This design was run with modified .lib files in place of the original ASAP7 PDK's. Gate delays, capacitances and power were changed (see the excerpt below), so these are not the results of the original ASAP7. The PDK's .lef, .gds and wire RC files are unchanged.

===== src/rtl/vector_issue_queue.sv =====
// rtl/vector_issue_queue.sv - vector instruction FIFO with RAW hazard bubbling; optional bypass via VECTOR_ISSUE_BYPASS_EN
module vector_issue_queue #(
    parameter int                            INSTRUCTION_LENGTH = 32,
    parameter int                            DEPTH              = 4,
    parameter int                            HAZARD_DEPTH       = 2,
    parameter logic [INSTRUCTION_LENGTH-1:0] NOP_INSTR          = '0
) (
    input  logic                          clk_i,
    input  logic                          rstn_i,
    input  logic                          flush_i,
    input  logic                          in_valid_i,
    output logic                          in_ready_o,
    input  logic [INSTRUCTION_LENGTH-1:0] in_instruction_i,
    input  logic [2:0]                    in_vsew_i,
    input  logic                          dp_stall_i,
    output logic                          load_o,
    output logic                          flush_o,
    output logic [INSTRUCTION_LENGTH-1:0] instruction_o,
    output logic [2:0]                    vsew_o,
    output logic                          issued_o,
    output logic [$clog2(DEPTH):0]        count_o,
    output logic                          empty_o
);
    localparam int PTR_W = $clog2(DEPTH);
    localparam int CNT_W = PTR_W + 1;

    localparam logic [1:0] ST_IDLE   = 2'd0;
    localparam logic [1:0] ST_ISSUE  = 2'd1;
    localparam logic [1:0] ST_BUBBLE = 2'd2;

    logic [INSTRUCTION_LENGTH-1:0] mem_instr [DEPTH];
    logic [2:0]                    mem_vsew  [DEPTH];
    logic [PTR_W-1:0]              rd_ptr, wr_ptr;
    logic [CNT_W-1:0]              count, count_next;
    logic [1:0]                    state, state_next;
    logic [HAZARD_DEPTH-1:0][4:0]  hist_vd;
    logic [HAZARD_DEPTH-1:0]       hist_wr;

    logic [INSTRUCTION_LENGTH-1:0] head_instr;
    logic [2:0]                    head_vsew;
    logic                          head_valid, head_hazard;
    logic                          can_enq, do_enq, do_issue, do_bypass, advance;
    logic                          slot_wr;
    logic [4:0]                    slot_vd;

    // Vector arithmetic ops write vd; vsetvl-class (funct3=111) writes no vector register
    function automatic logic is_writer(input logic [6:0] op, input logic [2:0] f3);
        return (op == 7'b1010111) && (f3 != 3'b111);
    endfunction

    function automatic logic reads_reg(input logic [6:0] op, input logic [2:0] f3,
                                       input logic [4:0] vs1, input logic [4:0] vs2,
                                       input logic [4:0] r);
        logic use_vs1;
        use_vs1 = (f3 == 3'b000) || (f3 == 3'b001) || (f3 == 3'b010);
        return is_writer(op, f3) && ((vs2 == r) || (use_vs1 && (vs1 == r)));
    endfunction

    function automatic logic has_hazard(input logic [6:0] op, input logic [2:0] f3,
                                        input logic [4:0] vs1, input logic [4:0] vs2,
                                        input logic [HAZARD_DEPTH-1:0][4:0] vds,
                                        input logic [HAZARD_DEPTH-1:0] wrs);
        logic h;
        h = 1'b0;
        for (int i = 0; i < HAZARD_DEPTH; i++) begin
            if (wrs[i] && reads_reg(op, f3, vs1, vs2, vds[i])) h = 1'b1;
        end
        return h;
    endfunction

    assign in_ready_o = (count < CNT_W'(DEPTH));
    assign count_o    = count;
    assign empty_o    = (count == '0);

    // Issue decision, bypass decision, history slot contents and next state
    always_comb begin
        head_instr  = mem_instr[rd_ptr];
        head_vsew   = mem_vsew[rd_ptr];
        head_valid  = (state != ST_IDLE) && (count != '0);
        head_hazard = has_hazard(head_instr[6:0], head_instr[14:12], head_instr[19:15],
                                 head_instr[24:20], hist_vd, hist_wr);
        advance     = !flush_i && !dp_stall_i;
        can_enq     = in_valid_i && in_ready_o && !flush_i;
        do_issue    = advance && head_valid && !head_hazard;
`ifdef VECTOR_ISSUE_BYPASS_EN
        do_bypass   = can_enq && advance && (state == ST_IDLE) && (count == '0) &&
                      !has_hazard(in_instruction_i[6:0], in_instruction_i[14:12],
                                  in_instruction_i[19:15], in_instruction_i[24:20],
                                  hist_vd, hist_wr);
`else
        do_bypass   = 1'b0;
`endif
        do_enq      = can_enq && !do_bypass;
        count_next  = count + CNT_W'(do_enq) - CNT_W'(do_issue);

        slot_wr = 1'b0;
        slot_vd = '0;
        if (do_issue) begin
            slot_wr = is_writer(head_instr[6:0], head_instr[14:12]);
            slot_vd = head_instr[11:7];
        end else if (do_bypass) begin
            slot_wr = is_writer(in_instruction_i[6:0], in_instruction_i[14:12]);
            slot_vd = in_instruction_i[11:7];
        end

        state_next = ST_ISSUE;
        if (flush_i || (count_next == '0))   state_next = ST_IDLE;
        else if (dp_stall_i)                 state_next = (state == ST_BUBBLE) ? ST_BUBBLE : ST_ISSUE;
        else if (head_valid && head_hazard)  state_next = ST_BUBBLE;
    end

    // FIFO storage; contents are don't-care while not counted as occupied
    always_ff @(posedge clk_i) begin
        if (do_enq) begin
            mem_instr[wr_ptr] <= in_instruction_i;
            mem_vsew[wr_ptr]  <= in_vsew_i;
        end
    end

    // Pointers, occupancy, state and issue-slot history
    always_ff @(posedge clk_i or negedge rstn_i) begin
        if (!rstn_i) begin
            rd_ptr  <= '0;
            wr_ptr  <= '0;
            count   <= '0;
            state   <= ST_IDLE;
            hist_vd <= '0;
            hist_wr <= '0;
        end else if (flush_i) begin
            rd_ptr  <= '0;
            wr_ptr  <= '0;
            count   <= '0;
            state   <= ST_IDLE;
            hist_wr <= '0;
        end else begin
            if (do_enq)   wr_ptr <= wr_ptr + 1'b1;
            if (do_issue) rd_ptr <= rd_ptr + 1'b1;
            count <= count_next;
            state <= state_next;
            if (advance) begin
                for (int i = HAZARD_DEPTH - 1; i > 0; i--) begin
                    hist_vd[i] <= hist_vd[i-1];
                    hist_wr[i] <= hist_wr[i-1];
                end
                hist_vd[0] <= slot_vd;
                hist_wr[0] <= slot_wr;
            end
        end
    end

    // Registered datapath-facing outputs; a stall freezes the issued instruction
    always_ff @(posedge clk_i or negedge rstn_i) begin
        if (!rstn_i) begin
            instruction_o <= NOP_INSTR;
            vsew_o        <= '0;
            issued_o      <= 1'b0;
            load_o        <= 1'b0;
            flush_o       <= 1'b0;
        end else begin
            load_o  <= !dp_stall_i;
            flush_o <= flush_i;
            if (flush_i) begin
                instruction_o <= NOP_INSTR;
                vsew_o        <= '0;
                issued_o      <= 1'b0;
            end else if (dp_stall_i) begin
                issued_o <= 1'b0;
            end else if (do_issue) begin
                instruction_o <= head_instr;
                vsew_o        <= head_vsew;
                issued_o      <= 1'b1;
            end else if (do_bypass) begin
                instruction_o <= in_instruction_i;
                vsew_o        <= in_vsew_i;
                issued_o      <= 1'b1;
            end else begin
                instruction_o <= NOP_INSTR;
                vsew_o        <= '0;
                issued_o      <= 1'b0;
            end
        end
    end
endmodule


===== config.mk =====
export PLATFORM = asap7
export DESIGN_NAME = vector_issue_queue
export DESIGN_NICKNAME = d
export VERILOG_FILES = /design/src/rtl/vector_issue_queue.sv
export SDC_FILE = /design/constraint.sdc
export NUM_CORES = 1
export LEC_CHECK = 0
export BC_NLDM_LIB_FILES = /design/modified/asap7sc7p5t_AO_RVT_FF_nldm_211120.lib /design/modified/asap7sc7p5t_INVBUF_RVT_FF_nldm_220122.lib /design/modified/asap7sc7p5t_OA_RVT_FF_nldm_211120.lib /design/modified/asap7sc7p5t_SIMPLE_RVT_FF_nldm_211120.lib /design/modified/asap7sc7p5t_SEQ_RVT_FF_nldm_220123.lib
export BUFFER_PORTS_ARGS = -buffer_cell BUFx4_ASAP7_75t_R
export CAP_MARGIN = 5
export CORE_UTILIZATION = 50
export CORNER = BC
export CTS_CLUSTER_SIZE = 28
export DETAILED_ROUTE_END_ITERATION = 6
export GPL_TIMING_DRIVEN = 0
export PLACE_DENSITY = 0.73
export SYNTH_ARGS = -nofsm -noshare
export SYNTH_HDL_FRONTEND = slang
export SYNTH_SLANG_ARGS = --single-unit
export TNS_END_PERCENT = 1

===== constraint.sdc =====
# times in ps, capacitances in fF
create_clock -name clk_i -period 405 [get_ports clk_i]
set_clock_uncertainty 10 [all_clocks]
set_input_delay 40.5 -clock clk_i [delete_from_list [all_inputs] [get_ports clk_i]]
set_output_delay 40.5 -clock clk_i [all_outputs]
set_load 1 [all_outputs]

===== asap7_excerpts/config.mk =====
# From asap7/config.mk (excerpt)
# A value set with ?= is a default, which the design's own settings replace.
export DONT_USE_CELLS          = *x1p*_ASAP7* *xp*_ASAP7*
export DONT_USE_CELLS          += SDF* ICG*
export IO_PLACER_H             ?= M4
export IO_PLACER_V             ?= M5
export MIN_ROUTING_LAYER       ?= M2
export MIN_CLK_ROUTING_LAYER   ?= M4
export MAX_ROUTING_LAYER       ?= M7

===== asap7_excerpts/tech.lef =====
# From asap7/lef/asap7_tech_1x_201209.lef (excerpt)
LAYER M1
  TYPE ROUTING ;
  DIRECTION VERTICAL ;
  PITCH 0.036 ;
  WIDTH 0.018 ;
END M1
LAYER M2
  TYPE ROUTING ;
  DIRECTION HORIZONTAL ;
  WIDTH 0.018 ;
  PITCH 0.045 0.036 ;
END M2
LAYER M3
  TYPE ROUTING ;
  DIRECTION VERTICAL ;
  PITCH 0.036 ;
  WIDTH 0.018 ;
END M3
LAYER M4
  TYPE ROUTING ;
  DIRECTION HORIZONTAL ;
  PITCH 0.048 ;
  WIDTH 0.024 ;
END M4
LAYER M5
  TYPE ROUTING ;
  DIRECTION VERTICAL ;
  PITCH 0.048 ;
  WIDTH 0.024 ;
END M5
LAYER M6
  TYPE ROUTING ;
  DIRECTION HORIZONTAL ;
  PITCH 0.064 ;
  WIDTH 0.032 ;
END M6
LAYER M7
  TYPE ROUTING ;
  DIRECTION VERTICAL ;
  PITCH 0.064 ;
  WIDTH 0.032 ;
  TYPE ROUTING ;
  DIRECTION VERTICAL ;
END M7
# From asap7/lef/asap7sc7p5t_28_R_1x_220121a.lef (excerpt)
SITE asap7sc7p5t
  CLASS CORE ;
  SIZE 0.054 BY 0.270 ;
END asap7sc7p5t

===== asap7_excerpts/setRC.tcl =====
# From asap7/setRC.tcl (excerpt)
# kohm/um and fF/um, for estimates until the routed wires are extracted.
set_layer_rc -layer M2 -resistance 4.62311E-02 -capacitance 1.84542E-01
set_layer_rc -layer M3 -resistance 3.63251E-02 -capacitance 1.53955E-01
set_layer_rc -layer M4 -resistance 2.03083E-02 -capacitance 1.89434E-01
set_layer_rc -layer M5 -resistance 1.93005E-02 -capacitance 1.71593E-01
set_layer_rc -layer M6 -resistance 1.18619E-02 -capacitance 1.76146E-01
set_layer_rc -layer M7 -resistance 1.25311E-02 -capacitance 1.47030E-01
set_wire_rc -signal -resistance 3.23151E-02 -capacitance 1.73323E-01
set_wire_rc -clock -resistance 5.13971E-02 -capacitance 1.44549E-01

===== asap7_excerpts/modified/cells.lib =====
/* Modified .lib (not the original ASAP7 values) */
/* An excerpt, not the whole library; the values are the modified ones that the flow read. Cells:
   for some kinds of gate, the type with the most total area after synthesis of run 1. It also
   covers part of the worst setup path after layout of run 1. Delay tables are given for some arcs
   of that path, cut to the rows and columns near its slews and loads. Where several tables fit an
   arc's edges, the slowest sets its delay; tables that set no delay on this path are left out. The
   other tables are samples, cut to their first index points. All files have the units and
   conditions of the first. Other cells, attributes and tables are omitted. */
/* /design/modified/asap7sc7p5t_AO_RVT_FF_nldm_211120.lib (modified) */
library (asap7sc7p5t_AO_RVT_FF_nldm_211120) {
  delay_model : table_lookup;
  capacitive_load_unit (1,ff);
  leakage_power_unit : "1pW";
  time_unit : "1ps";
  voltage_unit : "1V";
  nom_voltage : 0.77;
  lu_table_template (delay_template_7x7_x1) {
    variable_1 : input_net_transition;
    variable_2 : total_output_net_capacitance;
  }
  power_lut_template (power_template_7x7_x1) {
    variable_1 : input_transition_time;
    variable_2 : total_output_net_capacitance;
  }
  cell (AO21x1_ASAP7_75t_R) {
    area : 0.08748;
    leakage_power () {
      value : 182.074;
    }
    pin (Y) {
      direction : output;
      function : "(A1 * A2) + (B)";
      max_capacitance : 46.08;
      internal_power () {
        related_pin : "B";
        when : "(!A1 * !A2)";
        rise_power (power_template_7x7_x1) {
          index_1 ("5, 10, 20");
          index_2 ("0.72, 1.44, 2.88");
          values ( \
            "0.210511, 0.220415, 0.229003", \
            "0.200404, 0.208553, 0.217442", \
            "0.194485, 0.201872, 0.21126" \
          );
        }
      }
    }
    pin (A1) {
      direction : input;
      capacitance : 0.576607;
    }
    pin (A2) {
      direction : input;
      capacitance : 0.589781;
    }
    pin (B) {
      direction : input;
      capacitance : 0.590051;
    }
  }
  cell (AO21x2_ASAP7_75t_R) {
    area : 0.10206;
    pin (Y) {
      direction : output;
      function : "(A1 * A2) + (B)";
      max_capacitance : 92.16;
      timing () {
        related_pin : "B";
        timing_sense : positive_unate;
        timing_type : combinational;
        when : "(!A1 * A2)";
        cell_fall (delay_template_7x7_x1) {
          index_1 ("5, 10, 20");
          index_2 ("1.44, 2.88");
          values ( \
            "16.5424, 18.8024", \
            "17.568, 19.8358", \
            "19.615, 21.8671" \
          );
        }
      }
    }
    pin (A1) {
      direction : input;
      capacitance : 0.576261;
    }
    pin (A2) {
      direction : input;
      capacitance : 0.591069;
    }
    pin (B) {
      direction : input;
      capacitance : 0.591304;
    }
  }
}
/* /design/modified/asap7sc7p5t_INVBUF_RVT_FF_nldm_220122.lib (modified) */
library (asap7sc7p5t_INVBUF_RVT_FF_nldm_211120) {
  lu_table_template (delay_template_7x7_x1) {
    variable_1 : input_net_transition;
    variable_2 : total_output_net_capacitance;
  }
  cell (BUFx2_ASAP7_75t_R) {
    area : 0.0729;
    leakage_power () {
      value : 162.65;
    }
    pin (Y) {
      direction : output;
      function : "A";
      max_capacitance : 92.16;
    }
    pin (A) {
      direction : input;
      capacitance : 0.536649;
    }
  }
  cell (BUFx6f_ASAP7_75t_R) {
    area : 0.1458;
    pin (Y) {
      direction : output;
      function : "A";
      max_capacitance : 184.32;
      timing () {
        related_pin : "A";
        timing_sense : positive_unate;
        timing_type : combinational;
        cell_fall (delay_template_7x7_x1) {
          index_1 ("10, 20, 40");
          index_2 ("2.88, 5.76, 11.52");
          values ( \
            "16.3054, 18.2806, 21.6489", \
            "20.0575, 22.0633, 25.3699", \
            "25.4427, 27.5598, 31.0197" \
          );
        }
      }
    }
    pin (A) {
      direction : input;
      capacitance : 1.23984;
    }
  }
  cell (INVx1_ASAP7_75t_R) {
    area : 0.04374;
    leakage_power () {
      value : 37.1825;
    }
    pin (Y) {
      direction : output;
      function : "!A";
      max_capacitance : 46.08;
      timing () {
        related_pin : "A";
        timing_sense : negative_unate;
        timing_type : combinational;
        cell_rise (delay_template_7x7_x1) {
          index_1 ("5, 10");
          index_2 ("0.72, 1.44, 2.88");
          values ( \
            "8.03097, 11.0846, 17.0642", \
            "10.3164, 13.685, 19.6376" \
          );
        }
      }
    }
    pin (A) {
      direction : input;
      capacitance : 0.74525;
    }
  }
}
/* /design/modified/asap7sc7p5t_OA_RVT_FF_nldm_211120.lib (modified) */
library (asap7sc7p5t_OA_RVT_FF_nldm_211120) {
  lu_table_template (delay_template_7x7_x1) {
    variable_1 : input_net_transition;
    variable_2 : total_output_net_capacitance;
  }
  cell (OA211x2_ASAP7_75t_R) {
    area : 0.11664;
    leakage_power () {
      value : 235.122;
    }
    pin (Y) {
      direction : output;
      function : "(A1 * B * C) + (A2 * B * C)";
      max_capacitance : 92.16;
      timing () {
        related_pin : "A1";
        timing_sense : positive_unate;
        timing_type : combinational;
        cell_fall (delay_template_7x7_x1) {
          index_1 ("10, 20");
          index_2 ("1.44, 2.88, 5.76");
          values ( \
            "32.501, 36.3898, 42.7029", \
            "35.4968, 39.3622, 45.6582" \
          );
        }
      }
    }
    pin (A1) {
      direction : input;
      capacitance : 0.595283;
    }
    pin (A2) {
      direction : input;
      capacitance : 0.627461;
    }
    pin (B) {
      direction : input;
      capacitance : 0.480719;
    }
    pin (C) {
      direction : input;
      capacitance : 0.491987;
    }
  }
}
/* /design/modified/asap7sc7p5t_SIMPLE_RVT_FF_nldm_211120.lib (modified) */
library (asap7sc7p5t_SIMPLE_RVT_FF_nldm_250407) {
  lu_table_template (delay_template_7x7) {
    variable_1 : input_net_transition;
    variable_2 : total_output_net_capacitance;
  }
  power_lut_template (power_template_7x7) {
    variable_1 : input_transition_time;
    variable_2 : total_output_net_capacitance;
  }
  cell (AND2x2_ASAP7_75t_R) {
    area : 0.08748;
    cell_leakage_power : 105.098;
    leakage_power () {
      value : 105.098;
    }
    pin (Y) {
      direction : output;
      function : "(A * B)";
      max_capacitance : 92.16;
    }
    pin (A) {
      direction : input;
      capacitance : 0.492008;
    }
    pin (B) {
      direction : input;
      capacitance : 0.502;
    }
  }
  cell (AND5x2_ASAP7_75t_R) {
    area : 0.2916;
    pin (Y) {
      direction : output;
      function : "(A * B * C * D * E)";
      max_capacitance : 368.64;
      timing () {
        related_pin : "E";
        timing_sense : positive_unate;
        timing_type : combinational;
        cell_fall (delay_template_7x7) {
          index_1 ("5, 10");
          index_2 ("5.76, 11.52");
          values ( \
            "32.7508, 41.764", \
            "34.7949, 43.8288" \
          );
        }
      }
    }
    pin (A) {
      direction : input;
      capacitance : 0.945368;
    }
    pin (B) {
      direction : input;
      capacitance : 0.903582;
    }
    pin (C) {
      direction : input;
      capacitance : 0.931239;
    }
    pin (D) {
      direction : input;
      capacitance : 0.902268;
    }
    pin (E) {
      direction : input;
      capacitance : 0.892072;
    }
  }
  cell (FAx1_ASAP7_75t_R) {
    area : 0.20412;
    cell_leakage_power : 186.15;
    leakage_power () {
      value : 186.15;
    }
    pin (CON) {
      direction : output;
      function : "(!A * !B) + (!A * !CI) + (!B * !CI)";
      max_capacitance : 46.08;
    }
    pin (SN) {
      direction : output;
      function : "(A * B * !CI) + (A * !B * CI) + (!A * B * CI) + (!A * !B * !CI)";
      max_capacitance : 46.08;
      timing () {
        related_pin : "B";
        timing_sense : positive_unate;
        timing_type : combinational;
        when : "(!A * CI)";
        cell_fall (delay_template_7x7) {
          index_1 ("10, 20");
          index_2 ("1.44, 2.88, 5.76");
          values ( \
            "31.8248, 47.4285, 78.1044", \
            "34.3877, 50.0373, 80.7614" \
          );
        }
      }
    }
    pin (A) {
      direction : input;
      capacitance : 1.49159;
    }
    pin (B) {
      direction : input;
      capacitance : 1.63665;
    }
    pin (CI) {
      direction : input;
      capacitance : 1.20544;
    }
  }
  cell (NAND2x1_ASAP7_75t_R) {
    area : 0.08748;
    cell_leakage_power : 146.046;
    leakage_power () {
      value : 146.046;
    }
    pin (Y) {
      direction : output;
      function : "(!A) + (!B)";
      max_capacitance : 46.08;
      timing () {
        related_pin : "A";
        timing_sense : negative_unate;
        timing_type : combinational;
        cell_rise (delay_template_7x7) {
          index_1 ("20, 40, 80");
          index_2 ("0.72, 1.44, 2.88");
          values ( \
            "10.2043, 12.1934, 15.5741", \
            "13.6888, 16.2453, 20.6502", \
            "18.7805, 22.1338, 27.9354" \
          );
        }
      }
    }
    pin (A) {
      direction : input;
      capacitance : 0.820025;
    }
    pin (B) {
      direction : input;
      capacitance : 0.821218;
    }
  }
  cell (NOR2x1_ASAP7_75t_R) {
    area : 0.08748;
    cell_leakage_power : 64.2221;
    leakage_power () {
      value : 64.2221;
    }
    pin (Y) {
      direction : output;
      function : "(!A * !B)";
      max_capacitance : 46.08;
      timing () {
        related_pin : "A";
        timing_sense : negative_unate;
        timing_type : combinational;
        cell_rise (delay_template_7x7) {
          index_1 ("5, 10, 20");
          index_2 ("0.72, 1.44, 2.88");
          values ( \
            "5.56019, 7.10824, 10.136", \
            "6.55892, 8.15638, 11.1993", \
            "7.8456, 9.75021, 13.1314" \
          );
        }
      }
      internal_power () {
        related_pin : "B";
        rise_power (power_template_7x7) {
          index_1 ("5, 10, 20");
          index_2 ("0.72, 1.44, 2.88");
          values ( \
            "0.903304, 0.92418, 0.940969", \
            "0.880095, 0.897407, 0.920221", \
            "0.875993, 0.884777, 0.899327" \
          );
        }
      }
    }
    pin (A) {
      direction : input;
      capacitance : 0.827974;
    }
    pin (B) {
      direction : input;
      capacitance : 0.839184;
    }
  }
  cell (OR2x2_ASAP7_75t_R) {
    area : 0.08748;
    cell_leakage_power : 264.862;
    leakage_power () {
      value : 264.862;
    }
    pin (Y) {
      direction : output;
      function : "(A) + (B)";
      max_capacitance : 92.16;
    }
    pin (A) {
      direction : input;
      capacitance : 0.453554;
    }
    pin (B) {
      direction : input;
      capacitance : 0.451913;
    }
  }
  cell (OR3x2_ASAP7_75t_R) {
    area : 0.10206;
    pin (Y) {
      direction : output;
      function : "(A) + (B) + (C)";
      max_capacitance : 92.16;
      timing () {
        related_pin : "C";
        timing_sense : positive_unate;
        timing_type : combinational;
        cell_fall (delay_template_7x7) {
          index_1 ("10, 20");
          index_2 ("1.44, 2.88, 5.76");
          values ( \
            "22.5381, 25.1356, 29.3315", \
            "24.0505, 26.6445, 30.8466" \
          );
        }
      }
    }
    pin (A) {
      direction : input;
      capacitance : 0.517111;
    }
    pin (B) {
      direction : input;
      capacitance : 0.484376;
    }
    pin (C) {
      direction : input;
      capacitance : 0.508292;
    }
  }
  cell (TIEHIx1_ASAP7_75t_R) {
    area : 0.04374;
    cell_leakage_power : 1.41835;
    leakage_power () {
      value : 1.41835;
    }
    pin (H) {
      direction : output;
      function : "1";
    }
  }
  cell (XNOR2x2_ASAP7_75t_R) {
    area : 0.16038;
    cell_leakage_power : 230.004;
    leakage_power () {
      value : 230.004;
    }
    pin (Y) {
      direction : output;
      function : "(A * B) + (!A * !B)";
      max_capacitance : 92.16;
      timing () {
        related_pin : "A";
        timing_sense : non_unate;
        timing_type : combinational;
        cell_rise (delay_template_7x7) {
          index_1 ("5, 10");
          index_2 ("1.44, 2.88, 5.76");
          values ( \
            "26.5412, 29.4435, 34.6541", \
            "28.0201, 30.9293, 36.1347" \
          );
        }
      }
    }
    pin (A) {
      direction : input;
      capacitance : 1.14717;
    }
    pin (B) {
      direction : input;
      capacitance : 1.0752;
    }
  }
}
/* /design/modified/asap7sc7p5t_SEQ_RVT_FF_nldm_220123.lib (modified) */
library (asap7sc7p5t_SEQ_RVT_FF_nldm_220123) {
  lu_table_template (delay_template_7x7) {
    variable_1 : input_net_transition;
    variable_2 : total_output_net_capacitance;
  }
  power_lut_template (passive_power_template_7x1) {
    variable_1 : input_transition_time;
  }
  cell (DFFASRHQNx1_ASAP7_75t_R) {
    area : 0.37908;
    pin (QN) {
      direction : output;
      function : "IQN";
      max_capacitance : 46.08;
      timing () {
        related_pin : "CLK";
        timing_sense : non_unate;
        timing_type : rising_edge;
        cell_fall (delay_template_7x7) {
          index_1 ("10, 20");
          index_2 ("2.88, 5.76");
          values ( \
            "44.4309, 53.2909", \
            "47.0112, 55.8716" \
          );
        }
      }
    }
    pin (CLK) {
      direction : input;
      capacitance : 0.49812;
    }
    pin (D) {
      direction : input;
      capacitance : 0.617195;
    }
    pin (RESETN) {
      direction : input;
      capacitance : 0.79488;
    }
    pin (SETN) {
      direction : input;
      capacitance : 1.15282;
    }
    ff (IQN,IQNN) {
      clear : "!SETN";
      clocked_on : "CLK";
      next_state : "!D";
      preset : "!RESETN";
    }
  }
  cell (DFFHQNx1_ASAP7_75t_R) {
    area : 0.2916;
    leakage_power () {
      value : 274.27;
    }
    pin (QN) {
      direction : output;
      function : "IQN";
      max_capacitance : 46.08;
    }
    pin (CLK) {
      direction : input;
      capacitance : 0.51679;
      internal_power () {
        when : "(!D * !QN)";
        fall_power (passive_power_template_7x1) {
          index_1 ("5, 10, 20");
          values ( \
            "0.802932, 0.796451, 0.790682" \
          );
        }
      }
    }
    pin (D) {
      direction : input;
      capacitance : 0.615136;
    }
    ff (IQN,IQNN) {
      clocked_on : "CLK";
      next_state : "!D";
    }
  }
}

(results with the modified .lib)
Yosys cells after proc, flatten, opt, wreduce, memory -nomap -nowiden

Memories as Yosys holds them, arrays and structs flattened.
Cells that the tools add are included.

Register bits after elaboration: 59
Bits in writable memories: 140
Input bits: 40
Output and inout bits: 43
Logic and storage cells: 88
Memories: 2

Memory list:

| memory    | depth | bits a word | rd ports | clocked after memory_dff | write ports | RTL line | source |
|---|---|---|---|---|---|---|---|
| mem_instr | 4     | 32          | 1        | 0                        | 1           | 31       | `logic [INSTRUCTION_LENGTH-1:0] mem_instr [DEPTH];` |
| mem_vsew  | 4     | 3           | 1        | 0                        | 1           | 32       | `logic [2:0] mem_vsew [DEPTH];` |

Add/subtract/negate cells: 4
Order comparisons: 1
Eq/ne operators: 10
Mux-type cells: 27
Bitwise operators: 1
Reductions and logical operators: 31

Operators with widths:

| cell                                                 | number |
|---|---|
| 2-to-1 mux 32 bit                                    | 3 |
| 2-to-1 mux 2 bit                                     | 11 |
| equality test 5 bit                                  | 4 |
| logical AND 1 bit                                    | 14 |
| 2-to-1 mux 3 bit                                     | 4 |
| logical NOT 3 bit                                    | 3 |
| 2-to-1 mux 1 bit                                     | 8 |
| nonzero test 2 bit                                   | 4 |
| equality test 7 bit (second input constant)          | 1 |
| logical OR 1 bit                                     | 5 |
| 2-to-1 mux 5 bit                                     | 1 |
| adder 2 x 1 -> 2 bit (second input constant)         | 2 |
| adder 3 x 1 -> 3 bit                                 | 1 |
| equality test 3 x 1 -> 1 bit (second input constant) | 1 |
| equality test 3 x 2 -> 1 bit (second input constant) | 1 |
| logical NOT 1 bit                                    | 3 |
| less-than comparator 3 bit (second input constant)   | 1 |
| != test 3 bit (second input constant)                | 1 |
| nonzero test 3 bit                                   | 1 |
| subtractor 3 x 1 -> 3 bit                            | 1 |
| equality test 2 bit (second input constant)          | 1 |
| != test 2 bit (second input constant)                | 1 |
| AND reduction 2 bit                                  | 1 |
| NOT 1 bit                                            | 1 |

Depth between registers and ports, before layout

Gate-level depths: netlist of run 1.
An unclocked memory read counts as a cell.

Depth after elaboration: 17
Mapped depth: 18
Gate-level depth less buffers: 14

Least setup slack after synthesis of run 1

No wires, ideal clock.

Path kind: flip-flop to flip-flop
Start: register rd_ptr[1]
End: register state[1]
Setup time: 13.8 ps
Arrival: 407.6 ps
Data required time: 381.2 ps
Slack: -26.4 ps
Stages on the path, launching flop included: 18
Buffers on the path: 3
Period minus slack after synthesis: 431.4 ps
Cell sequence: DFFASRHQNx1 -> INVx2 -> BUFx3 -> OA211x2 -> NOR2x1 -> XNOR2x2 -> AND5x1 -> OA211x2 -> OR3x2 -> BUFx6f -> OR2x2 -> BUFx3 -> AOI21x1 -> FAx1 -> MAJx2 -> OR2x2 -> NAND2x1 -> OA211x2

Word-level cells in the longest chain between the ends: 17
Elaborated cells between the ends (all ways): 33
Those cells by class: add/sub (1); eq/ne (8); mux (6); reduce/logical (17); memory (1)

Ends and longest elaborated chain:

| what                                                              | RTL line | source |
|---|---|---|
| from (decl)                                                       | 33       | `logic [PTR_W-1:0] rd_ptr, wr_ptr;` |
| from (signal assigned)                                            | 137      | `if (do_issue) rd_ptr <= rd_ptr + 1'b1;` |
| memory read (4 x 32 bit) *                                        | -        |  |
| equality test 3 x 1 -> 1 bit or logical NOT 3 bit (tied branches) | 55       | `use_vs1 = (f3 == 3'b000) \|\| (f3 == 3'b001) \|\| (f3 == 3'b010);` |
| logical OR 1 bit (2 in a row)                                     | 55       |  |
| logical AND 1 bit                                                 | 56       | `return is_writer(op, f3) && ((vs2 == r) \|\| (use_vs1 && (vs1 == r)));` |
| logical OR 1 bit                                                  | 56       |  |
| logical AND 1 bit                                                 | 56       |  |
| logical AND 1 bit                                                 | 66       | `if (wrs[i] && reads_reg(op, f3, vs1, vs2, vds[i])) h = 1'b1;` |
| 2-to-1 mux 1 bit                                                  | 66       |  |
| 2-to-1 mux 1 bit *                                                | 66       |  |
| logical NOT 1 bit                                                 | 84       | `do_issue = advance && head_valid && !head_hazard;` |
| logical AND 1 bit                                                 | 84       |  |
| subtractor 3 x 1 -> 3 bit                                         | 94       | `count_next = count + CNT_W'(do_enq) - CNT_W'(do_issue);` |
| logical NOT 3 bit                                                 | 107      | `if (flush_i \|\| (count_next == '0)) state_next = ST_IDLE;` |
| logical OR 1 bit                                                  | 107      |  |
| 2-to-1 mux 2 bit *                                                | 107      |  |
| 2-to-1 mux 2 bit *                                                | 129      | `end else if (flush_i) begin` |
| to (signal assigned)                                              | 139      | `state <= state_next;` |
| to (decl)                                                         | 35       | `logic [1:0] state, state_next;` |

Every way passes the cells marked *; elsewhere a longest branch is shown, timed or not.
A chain may end at the register's enable or synchronous reset.

Worst setup path in the final report of run 1

Start: register rd_ptr[0]
End: register state[1]

Same word-level chain as after synthesis.

The excerpt's cells in the synthesized netlist of run 1

Instances and area:

| cell                          | number | area (µm²) |
|---|---|---|
| DFFHQNx1                      | 140    | 40.824 |
| DFFASRHQNx1                   | 59     | 22.366 |
| AO21x1                        | 161    | 14.084 |
| NOR2x1                        | 152    | 13.297 |
| OA211x2                       | 52     | 6.065 |
| NAND2x1                       | 56     | 4.899 |
| INVx1                         | 105    | 4.593 |
| BUFx2                         | 57     | 4.155 |
| XNOR2x2                       | 15     | 2.406 |
| OR2x2                         | 23     | 2.012 |
| AND2x2                        | 18     | 1.575 |
| BUFx6f                        | 2      | 0.292 |
| FAx1                          | 1      | 0.204 |
| OR3x2                         | 1      | 0.102 |
| TIEHIx1                       | 1      | 0.044 |
| types not in the excerpt (23) | 137    | 16.330 |
| total                         | 980    | 133.247 |

Cell delays on the worst setup path of the routed design of run 1

Extracted parasitics: loads include the wires, and delays are computed at the effective capacitance, not at the whole load.

Path kind: flip-flop to flip-flop
Clock arrival at the launching flip-flop: 76.8 ps

Arcs:

| cell        | arc       | edge in and out | wire delay to the input (ps) | slew at the input (ps) | load capacitance (fF) | arc delay (ps) | output arrival (ps) |
|---|---|---|---|---|---|---|---|
| DFFASRHQNx1 | CLK to QN | rise to fall    | 0.0                          | 18.6                   | 4.15                  | 50.2           | 127.0 |
| BUFx6f      | A to Y    | fall to fall    | 0.7                          | 32.2                   | 5.09                  | 24.6           | 152.3 |
| BUFx6f      | A to Y    | fall to fall    | 1.0                          | 11.5                   | 6.57                  | 19.1           | 172.5 |
| BUFx6f      | A to Y    | fall to fall    | 0.6                          | 11.5                   | 10.26                 | 20.9           | 193.9 |
| OA211x2     | A1 to Y   | fall to fall    | 1.2                          | 16.5                   | 0.79                  | 32.7           | 227.8 |
| AO21x2      | B to Y    | fall to fall    | 0.1                          | 13.1                   | 1.93                  | 18.9           | 246.7 |
| AND5x2      | E to Y    | fall to fall    | 0.3                          | 9.3                    | 1.78                  | 28.2           | 275.2 |
| OA21x2      | B to Y    | fall to fall    | 0.4                          | 11.3                   | 2.76                  | 22.7           | 298.3 |
| OA211x2     | B to Y    | fall to fall    | 0.6                          | 16.4                   | 1.88                  | 41.6           | 340.5 |
| OR3x2       | C to Y    | fall to fall    | 0.3                          | 17.3                   | 3.14                  | 26.6           | 367.4 |
| BUFx12f     | A to Y    | fall to fall    | 0.1                          | 13.1                   | 5.70                  | 17.6           | 385.1 |
| BUFx12f     | A to Y    | fall to fall    | 1.8                          | 9.9                    | 3.53                  | 15.9           | 402.9 |
| NAND2x2     | A to Y    | fall to rise    | 0.9                          | 7.0                    | 1.25                  | 6.7            | 410.5 |
| AOI21x1     | A2 to Y   | rise to fall    | 0.1                          | 10.8                   | 1.73                  | 8.4            | 419.0 |
| FAx1        | B to SN   | fall to fall    | 0.1                          | 14.7                   | 2.42                  | 43.1           | 462.2 |
| NAND2x1     | A to Y    | fall to rise    | 0.3                          | 45.0                   | 1.09                  | 15.6           | 478.1 |
| OA211x2     | A1 to Y   | rise to rise    | 0.1                          | 16.4                   | 0.89                  | 29.8           | 508.1 |

Arrival: 508.1 ps
Data required time: 459.6 ps
Slack: -48.6 ps

(results with the modified .lib)
==> results of run 1 <==
==> routing by layer <==
| metal | share of wire [%] | wire length (um) |
|---|---|---|
| M2 | 40 | 1170 |
| M3 | 49 | 1430 |
| M4 | 9.8 | 288 |
| M5 | 1.9 | 55 |
| M6 | 0 | 0 |
| M7 | 0 | 0 |
==> flip-flops by register name (all words and copies together) (netlist names) <==
name	count
mem_instr	128
instruction_o	32
mem_vsew	12
hist_vd	10
count_o	3
vsew_o	3
hist_wr	2
rd_ptr	2
state	2
wr_ptr	2
flush_o	1
issued_o	1
load_o	1
==> tightest hold or removal path, cell delays in order <==
cell,delay (ps)
BUFx2,13
BUFx2,20
AO21x1,15
AOI21x1,7
AOI211x1,7
==> cell type report <==
class | instances | area [um^2]
Clock inverter | 11 | 1.90
Timing Repair Buffer | 185 | 16.5
Tap cell | 120 | 3.50
Multi-Input combinational cell | 602 | 60.2
Clock buffer | 21 | 4.74
Tie cell | 59 | 2.58
Buffer | 69 | 6.20
Fill cell | 1420 | 99.7
Inverter | 108 | 4.81
Sequential cell | 199 | 63.2
==> worst paths after layout <==
kind                            cells after the start                 to        startpoint  slack [ps]
worst max register to register                     16           state[1]         rd_ptr[0]         -49
min in group asynchronous                           4  instruction_o[19]            rstn_i          10
max in group asynchronous                           5         hist_vd[7]            rstn_i         297
worst min register to register                      1   instruction_o[9]  instruction_o[9]          30
worst max-delay path                               16           state[1]         rd_ptr[0]         -49
worst min-delay path                                5           state[0]        dp_stall_i         0.3
==> repair_timing <==
item	CTS	global route
endpoints found under the setup margin	4	32
cloned	1	1
hold buffers	78	1
setup buffers	12	11
endpoints found under the hold margin	206	1
resized for setup	10	11
pin swaps	12	16
==> power breakdown <==
group / internal, mW / switching (mW) / total, mW
Combinational: 0.738 / 0.326 / 1.06
Clock: 0.604 / 0.314 / 0.918
Sequential: 1.19 / 0.161 / 1.35
Total: 2.53 / 0.801 / 3.33
==> placed cells by master, fill, tap and decap left out, types with 2 or more instances in the layout <==
| cell type | n |
|---|---|
| BUFx4 | 82 |
| OR4x1 | 2 |
| OA211x2 | 52 |
| AND4x1 | 3 |
| AO211x2 | 6 |
| AO21x1 | 160 |
| INVx5 | 6 |
| BUFx24 | 2 |
| DFFASRHQNx1 | 59 |
| AND3x1 | 10 |
| OAI22x1 | 10 |
| AOI211x1 | 3 |
| CKINVDCx5p33 | 2 |
| OR5x1 | 2 |
| XNOR2x2 | 15 |
| OR3x1 | 8 |
| INVx8 | 2 |
| BUFx2 | 135 |
| OR2x2 | 23 |
| NAND2x1 | 55 |
| OA21x2 | 11 |
| NOR2x1 | 146 |
| AND2x2 | 18 |
| AOI21x1 | 8 |
| AND5x1 | 3 |
| OAI21x1 | 29 |
| INVx1 | 105 |
| BUFx3 | 22 |
| BUFx6f | 12 |
| TIEHIx1 | 59 |
| BUFx10 | 16 |
| AO32x1 | 21 |
| DFFHQNx1 | 140 |
| NOR2x2 | 6 |
| BUFx12f | 3 |
==> Yosys cell counts, types with 15 or more instances <==
library cell	number
XNOR2x2	15
OAI21x1	29
AND2x2	18
OA211x2	52
DFFHQNx1	140
DFFASRHQNx1	59
NAND2x1	56
BUFx2	57
AO21x1	161
INVx1	105
OR2x2	23
NOR2x1	152
AO32x1	21
==> cell families after synthesis <==
logic type      after synthesis  share of synthesized area (%)
compound gates              304                           23.9
xor+xnor                     17                           2.07
fa+ha+maj                     2                          0.252
buf+inv                     178                           7.79
flops                       199                           47.4
other cells                   1                         0.0328
simple gates                279                           18.5
==> implementation parameters, run 1 <==
Parameter                              Value

Timing
  Max Clock Freq ... 2200 MHz
  Part of the cycle the worst path needs ... 112%
  RSZ-0062 raised after global routing ... yes
  Fin crit period ... 454 ps
  Setup violations, final ... 4
  Number of pins with negative max-slew slack in the final report ... 0
  Total count of hold-check failures in the final report ... 0
  Least setup slack across all paths after layout ... -48.6 ps
  Relative slew slack ... 64.3%
  Slew at the pin closest to its max-slew limit ... 114 ps
  Hold Worst Slack ... around 0.27 ps
  Total negative setup slack ... -154 ps

Run
  Number of maximum-capacitance violations ... 0

Routing
  DRC violation count after routing ... 0
  Number of search-and-repair iterations in the first detailed-routing pass ... 4
  Detailed-route vias per instance ... roughly 7.0
  DR WL/cell ... 2.14 um
  Detailed router's first-iteration violation count ... 193
  Routed Wire Length ... 2940 um
  Post-DRT Antenna Nets ... 0
  Total vias in the final route ... between 9000 and 10000

Place
  Place WS ... -86.5 ps
  Detailed Place HPWL ... 2050 um
  Dpl cell area ... 148 um^2
  Port bufs ... 81
  Global placement routability congestion ... between 0.5 and 0.6
  Placed cell count ... between 1000 and 1500

Worst setup path
  Type of destination of the critical path ... register
  Biggest cell delay along the critical path ... 50 ps
  Crit path required time ... 460 ps
  Chain of cells forming the critical path ... BUFx6f > BUFx6f > BUFx6f > OA211x2 > AO21x2 > AND5x2 > OA21x2 > OA211x2 > OR3x2 > BUFx12f > BUFx12f > NAND2x2 > AOI21x1 > FAx1 > NAND2x1 > OA211x2
  WS Path Type ... reg -> reg
  Buffering stage count on the worst path with inverters included ... 5
  Cell type group with the largest total delay on the critical path ... compound AO/OA/AOI/OAI gates
  Max FO, Critical Path ... 10
  Worst Setup Start Kind ... register
  CP Data Arrival Time ... 508 ps
  Slowest cell on the critical path ... DFFASRHQNx1

Synth
  Post-Synthesis Cells ... 980
  Yosys top cell area share ... a little under a third
  Dominant register cell in the synthesized netlist ... DFFHQNx1
  Share of async-settable or async-resettable flops after synthesis ... 29.6%
  Top cells by area in the synthesized netlist ... DFFHQNx1 31%, DFFASRHQNx1 17%, AO21x1 11%, NOR2x1 10%, OA211x2 4.6%
  Total of warnings raised by yosys ... 1
  Yosys top cell by area ... DFFHQNx1
  Sequential-to-total area share from yosys stat ... 47.4%
  Syn avg cell area ... 0.136 um^2
  Count of unique library cells instantiated by Yosys ... 38
  Synthesized flop and latch total ... 199
  Combined area of all synthesized cells ... 133 um^2

Pwr
  Overall power consumption ... about 3.3 mW
  LEAKAGE ... 181 nW
  Power density over cell area ... around 20000 nW/um^2
  Maximum VDD drop ... 7.56 mV

Clock tree
  CTS tree ... done
  TritonCTS buffer count ... 17
  Clock-pin slew reported for the worst setup and hold paths after clock tree synthesis ... 20 ps
  Clk sink count ... 199
  Clock Latency Late Sink ... 81 ps
  CTS H-tree depth ... 4
  Buffer cell driving the clock tree root ... BUFx4
  Worst-case clock buffer depth ... 2

Final layout
  Fraction of final layout cells with drive strength greater than 1 ... 34.0%
  Antenna diodes ... 0
  Number of nets at the end of the flow ... 1282
  Count of non-filler cells in the finished layout ... approximately 1400
  Area grow syn2layout ... 22.8%
  Share of the core filled with cells in the final layout ... 62.1%
  Final standard cell area without fillers ... 164 um^2

Global route
  Global routing usage summed across all routing layers ... 10.5%
  Maximum number of pins on one net before global-route repair ... between 40 and 50
  Residual overflow from global routing ... 0
  M4 track demand over resource ... 2.16%
  M3 track demand over resource in global routing ... 21.2%
  M2 Usage GRT ... about a quarter
  Global-route wire length before repair ... 4490 um
  Global-route layer with the greatest usage ... M2
  Number of global-route vias before repair ... 8585

Die
  Number of top-level pins ... 83
  Die width ... 18.3 um
  Effective utilization at floorplan ... 50.6%
  Total number of placement rows ... 60
  Area enclosed by the die boundary ... 336 um^2
  Floorplan die height ... about 18 um
  Placeable core region ... between 200 and 300 um^2

Worst hold path
  Path type of the worst min-delay path ... in -> reg

Outcome
  Violations in the final reports ... negative setup slack
  Outcome ... finished, violations left
No activity file was read; power rests on OpenSTA's default activity.
==> run 2, diff against run 1 <==
PLACE_DENSITY = default   (was 0.73)
PLACE_DENSITY_LB_ADDON = 0.15   (was default)
(results with the modified .lib)
==> run 2 against run 1 <==
The flow still finishes with violations (negative setup slack). Sequential power hardly changed. Fmax is 3.1% higher. Worst hold slack better by 0.75 ps. Critical endpoint unchanged. Global-route usage is 0.48 points higher. Cell area is 0.28% lower. Clock-buffer cell count stayed put. Largest power group unchanged.
==> implementation parameters, run 2 (synthesis gave the netlist of run 1 again) <==
Parameter                              Value

Routing
  Total vias in the final route ... 9628
  Detailed-route vias per instance ... between 7 and 8
  Number of search-and-repair iterations in the first detailed-routing pass ... 4
  DRC violation count after routing ... 0
  Routed length on M2 ... about 1200 um
  DR WL M4 ... 305 um
  Routed Wire Length ... 3020 um
  WL M3 ... 1460 um
  Post-DRT Antenna Nets ... 0
  DR WL/cell ... around 2.2 um
  Detailed router's first-iteration violation count ... approximately 200

Global route
  Maximum number of pins on one net before global-route repair ... 42
  Residual overflow from global routing ... 0
  Number of global-route vias before repair ... just under 9000
  Global-route wire length before repair ... around 4700 um
  Global routing usage summed across all routing layers ... 11.0%

Place
  Global placement routability congestion ... between 0.5 and 0.6
  Place WS ... -83.4 ps
  Detailed Place HPWL ... 2090 um
  Port bufs ... 81

Worst setup path
  Max FO, Critical Path ... 7
  CP Data Arrival Time ... approximately 490 ps
  Most frequent cell on the critical path ... OA211x2
  Type of destination of the critical path ... register
  Crit path required time ... 460 ps
  WS Path Type ... reg -> reg
  Worst Setup Start Kind ... register
  Slowest cell on the critical path ... DFFASRHQNx1
  Biggest cell delay along the critical path ... around 52 ps
  Chain of cells forming the critical path ... INVx3 > BUFx3 > OA211x2 > OAI21x1 > AND4x1 > AND5x1 > OA211x2 > OR3x2 > BUFx12f > BUFx12f > NAND2x2 > AOI21x1 > FAx1 > MAJx2 > OR2x2 > NAND2x1 > OA211x2

Timing
  Max Clock Freq ... 2270 MHz
  Number of pins with negative max-slew slack in the final report ... 0
  RSZ-0062 raised after global routing ... yes
  Fin crit period ... 440 ps
  Relative slew slack ... 67.1%
  Part of the cycle the worst path needs ... 109%
  Setup violations, final ... 4
  Hold Worst Slack ... 1.02 ps
  Least setup slack across all paths after layout ... -34.8 ps
  Slew at the pin closest to its max-slew limit ... roughly 110 ps
  Total count of hold-check failures in the final report ... 0

Die
  Die width ... 18.3 um
  Effective utilization at floorplan ... between 50% and 60%
  Number of top-level pins ... 83
  Floorplan die height ... 18.3 um
  Total number of placement rows ... 60
  Area enclosed by the die boundary ... 336 um^2
  Placeable core region ... 263 um^2

Final layout
  Number of fillers in the final layout ... around 1400
  Number of nets at the end of the flow ... 1275
  Area taken by multi-input logic gates ... 60.2 um^2
  Most frequent standard cell in the layout excluding fill and tap cells ... AO21x1
  Flip-flop count of the largest register after layout ... 128
  Area grow syn2layout ... 22.5%
  Antenna diodes ... 0
  Most flop-heavy register ... mem_instr
  Register area ... 63.2 um^2
  Fraction of final layout cells with drive strength greater than 1 ... 33.6%
  Biggest registers after layout ... mem_instr (128), instruction_o (32), mem_vsew (12)
  Highest-count cells in the layout ignoring fill and taps ... 160 x AO21x1, 147 x NOR2x1, 140 x DFFHQNx1

Clock tree
  CTS H-tree depth ... 4
  Clock-pin slew reported for the worst setup and hold paths after clock tree synthesis ... between 15 and 20 ps
  CTS tree ... done
  TritonCTS buffer count ... 17
  Buffer cell driving the clock tree root ... BUFx4
  Clock Latency Late Sink ... 80 ps
  Clk sink count ... 199
  Worst-case clock buffer depth ... 2

Pwr
  Overall power consumption ... about 3.3 mW
  Power density over cell area ... 20400 nW/um^2
  LEAKAGE ... 180 nW
  Maximum VDD drop ... about 7 mV

Run
  Number of maximum-capacitance violations ... 0

Outcome
  Violations in the final reports ... negative setup slack
  Outcome ... finished, violations left

Worst hold path
  Path type of the worst min-delay path ... in -> reg
==> run 2: cell types whose count changed in the layout (fill, tap and decap cells not counted), sizes merged <==
cell,before,now
BUF,275,268
==> run 2: routing by layer <==
metal,GRT usage (%),share of wire [%],vias up
M6,0,0,0
M2,27.2,40,5277
M4,2.58,10,63
M3,21.8,48,602
M5,2.16,1.8,0
M7,0,0,-
M1,-,-,3686
==> run 2: timing repair <==
action                                  CTS  global route
gates cloned                              4             0
pin swaps                                11             7
gates resized for setup                  20             2
hold buffers                             78             1
setup buffers                            13             1
endpoints found under the setup margin    4             4
endpoints found under the hold margin   207             1
==> run 2: critical path: cells and delay by family (launching register included) <==
| family | cells | cell delay [ps] |
|---|---|---|
| AO/OA/AOI/OAI | 5 | 130 |
| adder cells (fa/ha/maj) | 2 | 33 |
| buffers and inverters | 4 | 86 |
| flip-flops | 1 | 52 |
| AND/OR/NAND/NOR | 6 | 110 |
==> run 2: path summary, 6_finish.rpt <==
kind	from	to	slack, ps	cells after the start
setup / recovery	rd_ptr[1]	state[1]	-35	17
hold / removal	dp_stall_i	state[0]	1	5
setup reg to reg	rd_ptr[1]	state[1]	-35	17
hold reg to reg	instruction_o[11]	instruction_o[11]	30	1
max in group asynchronous	rstn_i	hist_vd[7]	294	5
min in group asynchronous	rstn_i	instruction_o[19]	13	4
==> run 2: area by class of cell <==
cell class,count,area share (%)
tap,120,2.14
inverter,108,2.94
sequential,199,38.7
buffer,69,3.93
timing repair buffer,178,9.70
tie,59,1.58
clock inverter,11,1.16
multi-input combinational,602,36.9
clock buffer,21,2.90
==> run 2: through the flow <==
stage / util (%) / instances / instance area, um^2 / TNS [ps]
CTS: 61.9 / 1365 / 163 / -93.0
finish: 62.0 / 1367 / 163 / -107
detailed placement: 56.3 / 1239 / 148 / -266
global placement: 56.3 / 1239 / 148 / -275
floorplan: - / 1038 / 136 / -39.7
global route: 62.0 / 1367 / 163 / -150
==> run 2: where the power goes <==
part / internal, mW / switching (mW)
Combinational: 0.739 / 0.326
Sequential: 1.19 / 0.162
Clock: 0.604 / 0.316
==> run 3, diff against run 2 <==
CORE_UTILIZATION = 38   (was 50)
(results with the modified .lib)
==> run 3 against run 2 <==
The flow still finishes with violations (negative setup slack). Via count fell by 1.1%. Clock power fell by 16%. Critical path type unchanged. Global-route usage fell by 2.0 points. Cell area fell by 0.48%. Register-to-register slack got worse by 7 ps. Clock-buffer cell count fell by 3. Die area rose by 28%. Largest power group unchanged. Combinational power barely moved. First-iteration DRC count rose by 5.0%.
==> implementation parameters, run 3 (synthesis gave the netlist of run 1 again) <==
Parameter                              Value

Clock tree
  CTS tree ... done
  Clk sink count ... 199
  CTS H-tree depth ... 4
  Worst-case clock buffer depth ... 2
  Clock Latency Late Sink ... roughly 80 ps
  Buffer cell driving the clock tree root ... BUFx4
  Clock-pin slew reported for the worst setup and hold paths after clock tree synthesis ... 18 ps
  TritonCTS buffer count ... 17

Worst setup path
  Max FO, Critical Path ... 7
  WS Path Type ... reg -> reg
  Biggest cell delay along the critical path ... 54 ps
  Slowest cell on the critical path ... DFFASRHQNx1
  Crit path required time ... between 400 and 500 ps
  Type of destination of the critical path ... register
  Worst Setup Start Kind ... register
  Most frequent cell on the critical path ... OA211x2
  CP Data Arrival Time ... approximately 500 ps
  Chain of cells forming the critical path ... INVx3 > BUFx6f > OA211x2 > OAI21x1 > AND4x1 > AND5x1 > OA211x2 > OR3x2 > BUFx12f > BUFx12f > NAND2x2 > AOI21x1 > FAx1 > MAJx2 > OR2x2 > NAND2x1 > OA211x2

Worst hold path
  Path type of the worst min-delay path ... in -> async

Die
  Floorplan die height ... 20.7 um
  Placeable core region ... 348 um^2
  Total number of placement rows ... 69
  Effective utilization at floorplan ... 38.3%
  Number of top-level pins ... 83
  Die width ... 20.7 um
  Area enclosed by the die boundary ... around 430 um^2

Routing
  Post-DRT Antenna Nets ... 0
  Total vias in the final route ... 9525
  Detailed router's first-iteration violation count ... 211
  DR WL/cell ... 2.31 um
  Detailed-route vias per instance ... 6.86
  Number of search-and-repair iterations in the first detailed-routing pass ... 3
  Routed Wire Length ... 3210 um
  DRC violation count after routing ... 0

Final layout
  Most flop-heavy register ... mem_instr
  Flip-flop count of the largest register after layout ... 128
  Biggest registers after layout ... mem_instr (128), instruction_o (32), mem_vsew (12)
  Final standard cell area without fillers ... 162 um^2
  Number of fillers in the final layout ... between 1500 and 2000
  Fraction of final layout cells with drive strength greater than 1 ... roughly 34%
  Antenna diodes ... 0
  Most frequent standard cell in the layout excluding fill and tap cells ... AO21x1
  Number of nets at the end of the flow ... about 1300
  Highest-count cells in the layout ignoring fill and taps ... 157 x AO21x1, 146 x NOR2x1, 140 x DFFHQNx1
  Area grow syn2layout ... 21.9%

Run
  Number of maximum-capacitance violations ... 0

Outcome
  Outcome ... finished, violations left
  Violations in the final reports ... negative setup slack

Place
  Detailed Place HPWL ... 2240 um
  Port bufs ... 81
  Dpl cell area ... 149 um^2
  Global placement routability congestion ... roughly 0.57

Timing
  Fin crit period ... 447 ps
  Slew at the pin closest to its max-slew limit ... 111 ps
  Least setup slack across all paths after layout ... -41.8 ps
  Number of pins with negative max-slew slack in the final report ... 0
  Relative slew slack ... 65.4%
  Max Clock Freq ... ~2200 MHz
  Hold Worst Slack ... 1.32 ps
  Part of the cycle the worst path needs ... 110%
  RSZ-0062 raised after global routing ... yes
  Setup violations, final ... 4
  Total count of hold-check failures in the final report ... 0

Global route
  Global routing usage summed across all routing layers ... 9.03%
  Global-route wire length before repair ... between 4000 and 5000 um
  Number of global-route vias before repair ... 8482
  Residual overflow from global routing ... 0
  Maximum number of pins on one net before global-route repair ... 42

Pwr
  Maximum VDD drop ... 5.19 mV
  LEAKAGE ... 178 nW
  Power density over cell area ... 19600 nW/um^2
-- run 3: final cells by class --
type | count | area (um^2) | share of cell area (%)
Buffer | 69 | 6.34 | 3.91
Clock buffer | 18 | 3.60 | 2.22
Clock inverter | 14 | 1.55 | 0.952
Inverter | 108 | 4.80 | 2.95
Multi-Input combinational cell | 602 | 60.3 | 37.1
Sequential cell | 199 | 63.2 | 38.9
Tap cell | 138 | 4.02 | 2.48
Tie cell | 59 | 2.58 | 1.59
Timing Repair Buffer | 181 | 16.0 | 9.88
-- run 3: final timing paths --
| path | start | end | slack [ps] | cells after the start |
|---|---|---|---|---|
| worst max-delay path | rd_ptr[1] | state[1] | -42 | 17 |
| worst min-delay path | rstn_i | hist_vd[8] | 1 | 3 |
| worst max register to register | rd_ptr[1] | state[1] | -42 | 17 |
| worst min register to register | instruction_o[10] | instruction_o[10] | 29 | 1 |
| max in group asynchronous | rstn_i | hist_vd[7] | 309 | 4 |
| min in group clk_i | in_instruction_i[10] | mem_instr[0][10] | 6 | 4 |
-- run 3: per-stage QoR --
stage	setup TNS (ps)	utilization, %	worst slack, ps	instances	total power, mW
finish	-144	46.7	-41.8	1388	3.18
global route	-189	46.7	-53.6	1388	3.26
CTS	-138	46.4	-39.0	1381	3.18
detailed placement	-292	42.7	-90.3	1257	2.40
global placement	-321	42.7	-94.0	1257	2.39
floorplan	-39.7	-	-21.4	1038	2.27
-- run 3: report_power, final --
group          internal, mW  leakage (nW)  switching (mW)
Sequential             1.19          49.0           0.160
Clock                 0.464          7.61           0.305
Combinational         0.736           121           0.326
-- run 3: repair_timing --
item                                   in CTS  in global routing
hold buffers                               79                  2
setup endpoints to repair                  21                 31
setup buffers                              12                  4
gates resized for setup                    13                  8
pin swaps                                  12                 12
gates cloned                                2                  1
endpoints found under the hold margin     207                  3
-- run 3: critical path, delay by kind of cell, from the launching register on --
kind / cells / cell delay [ps]
buffers and inverters: 4 / 85
and+or+nand+nor: 6 / 107
AOI/OAI and AO/OA: 5 / 133
DFF: 1 / 54
adders and majority gates: 2 / 35
-- run 3: metal layers --
layer	wire length, um	track usage [%]
M7	0	0
M6	0	0
M5	58	1.88
M4	228	1.84
M3	1510	17.6
M2	1410	22.7
